**config.mk**
```make
export PLATFORM = asap7
export DESIGN_NAME = ccu_ar_arbiter
export DESIGN_NICKNAME = d
export VERILOG_FILES = /design/src/rtl/ccu_ar_arbiter.sv
export SDC_FILE = /design/constraint.sdc
export NUM_CORES = 1
export LEC_CHECK = 0
export ABC_AREA = 0
export ABC_CLOCK_PERIOD_IN_PS = 383
export BUFFER_PORTS_ARGS = -buffer_cell BUFx2_ASAP7_75t_R
export CAP_MARGIN = 20
export CORE_AREA = 1 1 5.1 5.3
export CORNER = TC
export CTS_CLUSTER_DIAMETER = 25
export DETAILED_ROUTE_END_ITERATION = 12
export DIE_AREA = 0 0 6.1 6.3
export PLACE_DENSITY = 0.57
export SYNTH_ARGS = -nofsm -noshare
export SYNTH_HDL_FRONTEND = slang
export SYNTH_SLANG_ARGS = --single-unit
```
**constraint.sdc**
```tcl
# times in ps, capacitances in fF
create_clock -name clk_i -period 383 [get_ports clk_i]
set_input_delay 76.6 -clock clk_i [delete_from_list [all_inputs] [get_ports clk_i]]
set_output_delay 76.6 -clock clk_i [all_outputs]
set_load 2 [all_outputs]
```
**src/rtl/ccu_ar_arbiter.sv**
```systemverilog
// ccu_ar_arbiter: shares one read-snoop controller among several ACE masters.
// One read transaction is in flight at a time. A round-robin pick chooses the
// master, its AR is forwarded, and its R burst is routed back to it. The
// arbiter then waits for that master's RACK before it arbitrates again.
module ccu_ar_arbiter #(
    parameter int unsigned  NumMst    = 2,
    parameter type          ar_chan_t = logic,
    parameter type          r_chan_t  = logic,
    // Bit position of the R "last" flag inside the packed r_chan_t
    parameter int unsigned  RLastBit  = 0,
    localparam int unsigned IdxW      = (NumMst > 1) ? $clog2(NumMst) : 1
) (
    input  logic              clk_i,
    input  logic              rst_ni,
    input  logic [NumMst-1:0] slv_ar_valid_i,
    input  ar_chan_t          slv_ar_i [NumMst],
    output logic [NumMst-1:0] slv_ar_ready_o,
    output logic [NumMst-1:0] slv_r_valid_o,
    output r_chan_t           slv_r_o [NumMst],
    input  logic [NumMst-1:0] slv_r_ready_i,
    input  logic [NumMst-1:0] slv_rack_i,
    output logic              mst_ar_valid_o,
    output ar_chan_t          mst_ar_o,
    input  logic              mst_ar_ready_i,
    input  logic              mst_r_valid_i,
    input  r_chan_t           mst_r_i,
    output logic              mst_r_ready_o,
    output logic              busy_o,
    output logic [IdxW-1:0]   gnt_idx_o
);

    localparam int unsigned     RW       = $bits(r_chan_t);
    localparam logic [RW-1:0]   LastMask = RW'(1) << RLastBit;

    typedef enum logic [1:0] {
        IDLE,
        AR,
        R,
        ACK
    } state_e;

    state_e            state_q;
    logic [IdxW-1:0]   gntIdx_q;
    logic [IdxW-1:0]   gntIdx_d;
    logic [IdxW-1:0]   rrPtr_q;
    logic [IdxW-1:0]   rrPtr_d;
    logic              anyValid;
    logic              arHs;
    logic              rHs;
    logic              rLast;

    assign anyValid  = |slv_ar_valid_i;
    assign rLast     = |(mst_r_i & LastMask);
    assign arHs      = (state_q == AR) && slv_ar_valid_i[gntIdx_q] && mst_ar_ready_i;
    assign rHs       = (state_q == R) && mst_r_valid_i && slv_r_ready_i[gntIdx_q];
    assign busy_o    = (state_q != IDLE);
    assign gnt_idx_o = gntIdx_q;
    assign rrPtr_d   = (gntIdx_q == IdxW'(NumMst - 1)) ? '0 : gntIdx_q + 1'b1;

    // Round-robin pick: the first valid master found at or after rrPtr_q, with wrap-around
    always_comb begin
        gntIdx_d = rrPtr_q;
        for (int k = int'(NumMst) - 1; k >= 0; k--) begin
            int idx;
            idx = int'(rrPtr_q) + k;
            if (idx >= int'(NumMst)) begin
                idx = idx - int'(NumMst);
            end
            if (slv_ar_valid_i[idx]) begin
                gntIdx_d = IdxW'(idx);
            end
        end
    end

    // Route the AR and R handshakes through the granted master only; R payload is broadcast
    always_comb begin
        slv_ar_ready_o = '0;
        slv_r_valid_o  = '0;
        mst_ar_valid_o = 1'b0;
        mst_r_ready_o  = 1'b0;
        mst_ar_o       = slv_ar_i[gntIdx_q];
        for (int i = 0; i < int'(NumMst); i++) begin
            slv_r_o[i] = mst_r_i;
        end
        case (state_q)
            AR: begin
                mst_ar_valid_o           = slv_ar_valid_i[gntIdx_q];
                slv_ar_ready_o[gntIdx_q] = mst_ar_ready_i;
            end
            R: begin
                slv_r_valid_o[gntIdx_q] = mst_r_valid_i;
                mst_r_ready_o           = slv_r_ready_i[gntIdx_q];
            end
            default: ;
        endcase
    end

    // Transaction FSM: grant, AR handshake, R burst until last, then wait for the grantee's RACK
    always_ff @(posedge clk_i or negedge rst_ni) begin
        if (!rst_ni) begin
            state_q  <= IDLE;
            gntIdx_q <= '0;
            rrPtr_q  <= '0;
        end else begin
            case (state_q)
                IDLE: begin
                    if (anyValid) begin
                        gntIdx_q <= gntIdx_d;
                        state_q  <= AR;
                    end
                end
                AR: begin
                    if (arHs) begin
                        rrPtr_q <= rrPtr_d;
                        state_q <= R;
                    end
                end
                R: begin
                    if (rHs && rLast) begin
                        state_q <= ACK;
                    end
                end
                ACK: begin
                    if (slv_rack_i[gntIdx_q]) begin
                        state_q <= IDLE;
                    end
                end
                default: state_q <= IDLE;
            endcase
        end
    end

endmodule
```
Yosys cells after proc, flatten, opt, wreduce, memory -nomap -nowiden

Cells that the tools add are included.

Equality and inequality tests: 7
Multiplexer cells: 31
Order comparisons: 7
Bitwise operators: 3
Divide/modulo/power cells: 0
Reduce and logical (&&, ||, !) cells: 12
$mul: 0
Shift-type cells: 0
Add/subtract/negate cells: 4

Operators with widths:

| kind                | number |
|---|---|
| $lt 32x3->1 const B | 2 |
| $mux 32             | 2 |
| $mux 1              | 21 |
| $mux 2              | 6 |
| $pmux 2 s4          | 1 |
| $logic_and 1x1->1   | 6 |
| $ne 2x2->1 const B  | 3 |
| $and 2x2->2         | 2 |
| $eq 2x2->1 const B  | 2 |
| $ge 2x2->1 const B  | 2 |
| $reduce_and 2->1    | 2 |
| $reduce_and 4->1    | 1 |
| $sub 1x2->3 const B | 1 |
| $sub 2x2->3 const B | 1 |
| $add 1x1->2 const B | 1 |
| $eq 2x1->1 const B  | 1 |
| $ge 1x2->1 const B  | 1 |
| $logic_not 2->1     | 1 |
| $lt 1x2->1 const B  | 1 |
| $ne 2x1->1 const B  | 1 |
| $not 1->2           | 1 |
| $reduce_bool 2->1   | 1 |
| $reduce_or 2->1     | 1 |
| $add 1x1->1 const B | 1 |
| 2 further kinds     | 2 |

Bits in latches: 0
Word-level logic and storage cells: 67
Bits in read-only memories: 0
Output and inout port bits: 11
Memories kept: 0
Input bits: 13
RAM bits: 0
Bits in registers: 4

Longest topological paths before layout

Gate-level depths: netlist of run 1.

Depth after elaboration: 8
Mapped depth: 4
Mapped depth without buffers: 4

Worst setup path after synthesis of run 1

OpenSTA, ideal clock, no wires.

Kind: flip-flop to output port
Start point: register gntIdx_q (netlist: gnt_idx_o)
End point: output mst_ar_valid_o
Arrival time: 169.6 ps
Buffers on the path: 0
Cell stages (with the launch flop): 4
Slack: 136.8 ps
Required time: 306.4 ps
Cells stage by stage: DFFASRHQNx1 AND2x2 AO21x2 AND3x1

Cells in the longest elaborated chain, start to end: 3

Ends and longest elaborated chain:

| element                                    | line | source |
|---|---|---|
| from (decl)                                | 43   | `logic [IdxW-1:0] gntIdx_q;` |
| from (signal assigned)                     | 108  | `gntIdx_q <= gntIdx_d;` |
| $mux 1 (implied by the code) (2 in series) | 87   | `mst_ar_valid_o = slv_ar_valid_i[gntIdx_q];` |
| $mux 1                                     | 85   | `case (state_q)` |
| to (decl)                                  | 22   | `output logic mst_ar_valid_o,` |

No other way between the ends. The select of a mux whose other input is x is not followed.

Worst setup path after layout of run 1

Same ends and word-level chain as after synthesis.

==> metrics, run 1 <==
Synth Instances 41; clk sinks 4; clk root buf BUFx2; Post-route DRC 0; DR iter-0 viols 0; Final Setup Violations 0; unrepaired setup endpoints after global routing false; status finished clean; post-synth top area share 0.315; post-synthesis sequential area ratio 0.315; Port Buffers 23; Leakage between 5 and 6 nW; maximum VDD drop 3.76 mV; H-tree levels 1; Net count, final just over 80; I/O pin count 24; Vias 470; register area about 1.5 um2; crit-path max FO 8; R2R Path Start gnt_idx_o; arrival time worst endpoint around 230 ps; Pint 65.1 uW; crit path capture type primary output; number of global-route vias before repair around 500; top_reg_cell synth DFFASRHQNx1; Yosys reg bits 4; final WL approximately 120 um; Bufs and invs on worst path 1; first-pass GRT wire length approximately 200 um; syn avg cell area between 0.1 and 0.15 um2; sw frac 0.423; Clock Skew roughly 1.3 ps; later-pin clock latency in the skew report 34 ps; drt pass-1 iters 1; full die area just under 40 um2; DR vias/cell roughly 4.8; chip height 6.30 um; Post-Place Cells 95; clock slew at reported path FFs ~9.6 ps; CP max stage cell DFFASRHQNx1; CTS tree built; highest clock rate 3.26 GHz; synth top area cells DFFASRHQNx1, AND2x2, AO21x1, OA21x2, AND3x1; CP top delay family flip-flops; final hold violations 0; RR Endpoint rrPtr_q; post-synth cell types 16; Net Switching 47.8 uW; multi-input logic area between 2 and 3 um2; total grt overflow 0; final period demand of the worst path slightly above 300 ps; Final Max Slew Viols 0; Layout area overhead 57.3%; post-CTS sizing 0; final setup TNS 0 ps; Post-synth top cells AND2x2, AO21x1, DFFASRHQNx1, INVx1; ant diodes 0; crit-path cells AND2x2 -> AO21x2 -> AND3x1 -> BUFx2; FP Rows 15; Die Wd slightly above 6 um; Flop pwr share 0.285; Power Density around 15000 nW/um2; Clk network pwr share 0.111; total track usage 0.0408; Least-Margin Pin Slew 74.6 ps; R2R cell count 4; Crit path largest cell delay around 86 ps; Non-Filler Instances a little under 100; hold slack roughly 35 ps; crit path kind reg2out; initial core utilization 0.293; crit share post-route 0.801; FFs w/ async S/R, synth 1.00; combinational fraction of design power 0.603; total CTS buffers 3; Syn Std Cell Area 4.81 um2; largest net degree at the start of global routing 9; Worst Path Required 306 ps; Hold Crit Class in2async; Core Region ~16 um2; slew margin rel. 0.767; Worst setup SP type flop; Routed wire per std cell between 1 and 1.5 um; cts hold-fix bufs 0; yosys warns 1; total of max-cap violations 0; FILL cells 110; Worst R2R Setup Slack about 170 ps; HPWL Detailed approximately 98 um; cell taking the most area after synthesis DFFASRHQNx1; clock buffer depth 2; share of cells above drive strength 1 0.603; GPL Wtd Cong about 0.5; Final ANT Viol Nets 0; Post-CTS Setup Bufs 0
==> how the worst max path moves through the flow <==
stage                   start              to  slack (ps)  cells after the start
floorplan           gnt_idx_o  mst_ar_valid_o         137                      3
global placement    gnt_idx_o  mst_ar_valid_o         113                      4
detailed placement  gnt_idx_o  mst_ar_valid_o         114                      4
CTS                 gnt_idx_o  mst_ar_valid_o          75                      4
global route        gnt_idx_o  mst_ar_valid_o          68                      4
finish              gnt_idx_o  mst_ar_valid_o          76                      4
==> metrics by stage <==
step	power [mW]	util	area (um2)	setup WS, ps
after floorplan	0.0835	-	4.94	137
after global placement	0.102	0.448	7.35	113
after detailed placement	0.101	0.448	7.35	114
after CTS	0.114	0.461	7.57	74.8
after global routing	0.119	0.461	7.57	68.0
final	0.113	0.461	7.57	76.0
==> power by group through the flow <==
stage	clock network (mW)	logic, mW	registers, mW
after floorplan	0	0.0530	0.0305
after global placement	0	0.0690	0.0328
after detailed placement	0	0.0688	0.0326
after CTS	0.0127	0.0689	0.0326
after global routing	0.0134	0.0721	0.0333
final	0.0126	0.0682	0.0322
==> cell type report <==
class                           count  share of cell area
Inverter                            5              0.0347
Multi-Input combinational cell     29               0.376
Tap cell                           30               0.116
Sequential cell                     4               0.200
Tie cell                            4              0.0231
Clock buffer                        3              0.0289
Timing Repair Buffer               23               0.222
==> layout by cell type, fill, tap and decap left out, drive strengths merged <==
cell type	n
AND2	7
OA21	3
AND3	4
AO22	1
OAI21	2
AOI21	1
AND4	2
AO21	8
INV	5
DFFASRHQN	4
NAND2	1
BUF	26
TIEHI	4
==> sequential cells by signal, indices dropped and copies added (netlist names) <==
| signal | cells |
|---|---|
| state_q | 2 |
| gnt_idx_o | 1 |
| rrPtr_q | 1 |
==> per-layer routing <==
layer / vias to the layer above / routed length (um) / global-route usage
M1: 189 / - / -
M3: 27 / 51 / 0.0692
M2: 238 / 39 / 0.0772
M5: 0 / 11 / 0.0326
M6: 0 / 0 / 0
M4: 16 / 13 / 0.0252
M7: - / 0 / 0
==> logic make-up (layout without fill, tap and decap cells) <==
logic type             after synthesis  count (layout)  share of synthesized area
and+or+nand+nor                     14              14                      0.276
DFF                                  4               4                      0.315
AOI/OAI and AO/OA                   15              15                      0.315
buffers and inverters                7              31                     0.0848
other                                1               4                    0.00909
(Power assumes the default switching activity.)
==> inputs of run 2 (changes only) <==
- ABC_CLOCK_PERIOD_IN_PS: 383 -> 320
- clock period: 383 -> 320 ps (I/O delays scaled with it)
==> run 2 against run 1 <==
Wire length is 2.6% higher. Utilization did not move. Clock power rose by 21%. Global-route usage stayed put. Largest cell class unchanged. Largest power group unchanged. Highest routed layer unchanged.
==> metrics, run 2 (synthesis results as in run 1) <==
crit-path max FO 8 (unchanged); multi-input logic area 2.84 um2 (unchanged); final WL 118 um (+2.6%); clk sinks 4 (unchanged); commonest cells after routing, fill and taps aside BUFx2, AND2x2, AO21x1; crit path kind reg2out; total of max-cap violations 0 (unchanged); Die Wd 6.10 um (unchanged); DR iter-0 viols 6 (+6); max reg flops 2 (unchanged); GRT M4 Usage 0.0172 (-0.00803); highest clock rate between 3 and 4 GHz; FILL cells 104 (-5.5%); Final Max Slew Viols 0 (unchanged); RR Endpoint rrPtr_q; initial core utilization 0.293 (unchanged); most common cell after layout, fill and taps aside BUFx2; later-pin clock latency in the skew report 35 ps (about the same); R2R cell count 4 (unchanged); Layout area overhead 57.3% (unchanged); Worst Path Required 256 ps (-50 ps); ant diodes 0 (unchanged); dpl ws 62.7 ps (-50.9 ps); register area 1.52 um2 (unchanged); arrival time worst endpoint 231 ps (about the same); share of cells above drive strength 1 0.603 (unchanged); Net count, final 83 (unchanged); most used routing layer M3; PnR worst setup slack 25.4 ps (-50.6 ps); Post-route DRC 0 (unchanged); chip height 6.30 um (unchanged); final period demand of the worst path 295 ps; Pint 77.9 uW (+20%); Worst setup SP type flop; Flop pwr share 0.283 (-0.002); HPWL Detailed 99 um (+1.3%); clk root buf BUFx2; full die area 38.4 um2 (unchanged); Net Switching 57.5 uW (+20%); unrepaired setup endpoints after global routing false; I/O pin count 24 (unchanged); Clock Skew 1.95 ps (+0.647 ps); final setup TNS 0 ps (unchanged); combinational fraction of design power 0.604 (about the same); GPL Wtd Cong 0.505 (+0.46%); slew margin rel. 0.772 (+0.00534); total grt overflow 0 (unchanged); crit share post-route 0.921; final hold violations 0 (unchanged); cts hold-fix bufs 0 (unchanged); first-pass GRT wire length 188 um (-3.6%); maximum VDD drop 3.40 mV (-9.4%); GR Util M3 0.0724 (+0.00325); total CTS buffers 3 (unchanged); largest net degree at the start of global routing 9 (unchanged); Worst R2R Setup Slack 109 ps (-64 ps); status finished clean; total track usage 0.0408 (unchanged); Final Setup Violations 0 (unchanged); post-CTS sizing 0 (unchanged); drt pass-1 iters 2 (+1); Least-Margin Pin Slew 72.9 ps (-1.71 ps); Core Region 16.4 um2 (unchanged); R2R Path Start gnt_idx_o; Post-CTS Setup Bufs 0 (unchanged); Power Density 17900 nW/um2 (+20%); clock slew at reported path FFs 11 ps (about the same); number of global-route vias before repair 494 (-2.9%); DR vias/cell 4.68 (-2.3%); Leakage 5.42 nW (unchanged); Final ANT Viol Nets 0 (unchanged); Port Buffers 23 (unchanged); global routing usage on M2 0.0720 (-0.00514); hold slack 21.1 ps (-13.4 ps); Clk network pwr share 0.113 (+0.002); Hold Crit Class in2async; largest reg by FF count state_q; clock buffer depth 2 (unchanged); Vias 459 (-2.3%); H-tree levels 1 (unchanged); sw frac 0.424 (+0.000887); Routed wire per std cell 1.20 um (+2.6%); CTS tree built; crit path capture type primary output; FP Rows 15 (unchanged)
[run 2: cell counts in the layout (fill, tap and decap cells not counted)]
No cell type changed its count.
[run 2: worst max path at each step]
| stage | slack [ps] | endpoint | depth (start not counted) | start |
|---|---|---|---|---|
| floorplan | 86 | mst_ar_valid_o | 3 | gnt_idx_o |
| global placement | 63 | mst_ar_valid_o | 4 | gnt_idx_o |
| detailed placement | 63 | mst_ar_valid_o | 4 | gnt_idx_o |
| CTS | 24 | mst_ar_valid_o | 4 | gnt_idx_o |
| global route | 18 | mst_ar_valid_o | 4 | gnt_idx_o |
| finish | 25 | mst_ar_valid_o | 4 | gnt_idx_o |
[run 2: power groups by stage]
stage | clock network [mW] | registers (mW) | logic [mW]
3_5_place_dp | 0 | 0.0389 | 0.0824
6_report | 0.0153 | 0.0383 | 0.0817
2_1_floorplan | 0 | 0.0365 | 0.0635
3_3_place_gp | 0 | 0.0392 | 0.0825
5_1_grt | 0.0163 | 0.0393 | 0.0861
4_1_cts | 0.0154 | 0.0387 | 0.0826
[run 2: layout make-up]
class,count,share of cell area
clock buffers,3,0.0289
inverters,5,0.0347
multi-input cells,29,0.376
flip-flops and latches,4,0.200
well taps,30,0.116
tie cells,4,0.0231
repair buffers,23,0.222
[run 2: stage by stage]
stage	utilization	std cells	area [um2]	power, mW
2_1_floorplan	-	44	4.94	0.0999
3_3_place_gp	0.448	95	7.35	0.122
3_5_place_dp	0.448	95	7.35	0.121
4_1_cts	0.461	98	7.57	0.137
5_1_grt	0.461	98	7.57	0.142
6_report	0.461	98	7.57	0.135
[run 2: critical path, cell delays in order (launching register included)]
cell,delay [ps]
DFFASRHQNx1,85
AND2x2,36
AO21x2,32
AND3x1,20
BUFx2,21
[run 2: per-layer routing]
metal | up-vias | routed length (um)
M4 | 16 | 13
M2 | 223 | 41
M7 | - | 0
M1 | 189 | -
M6 | 0 | 0
M3 | 31 | 50
M5 | 0 | 12
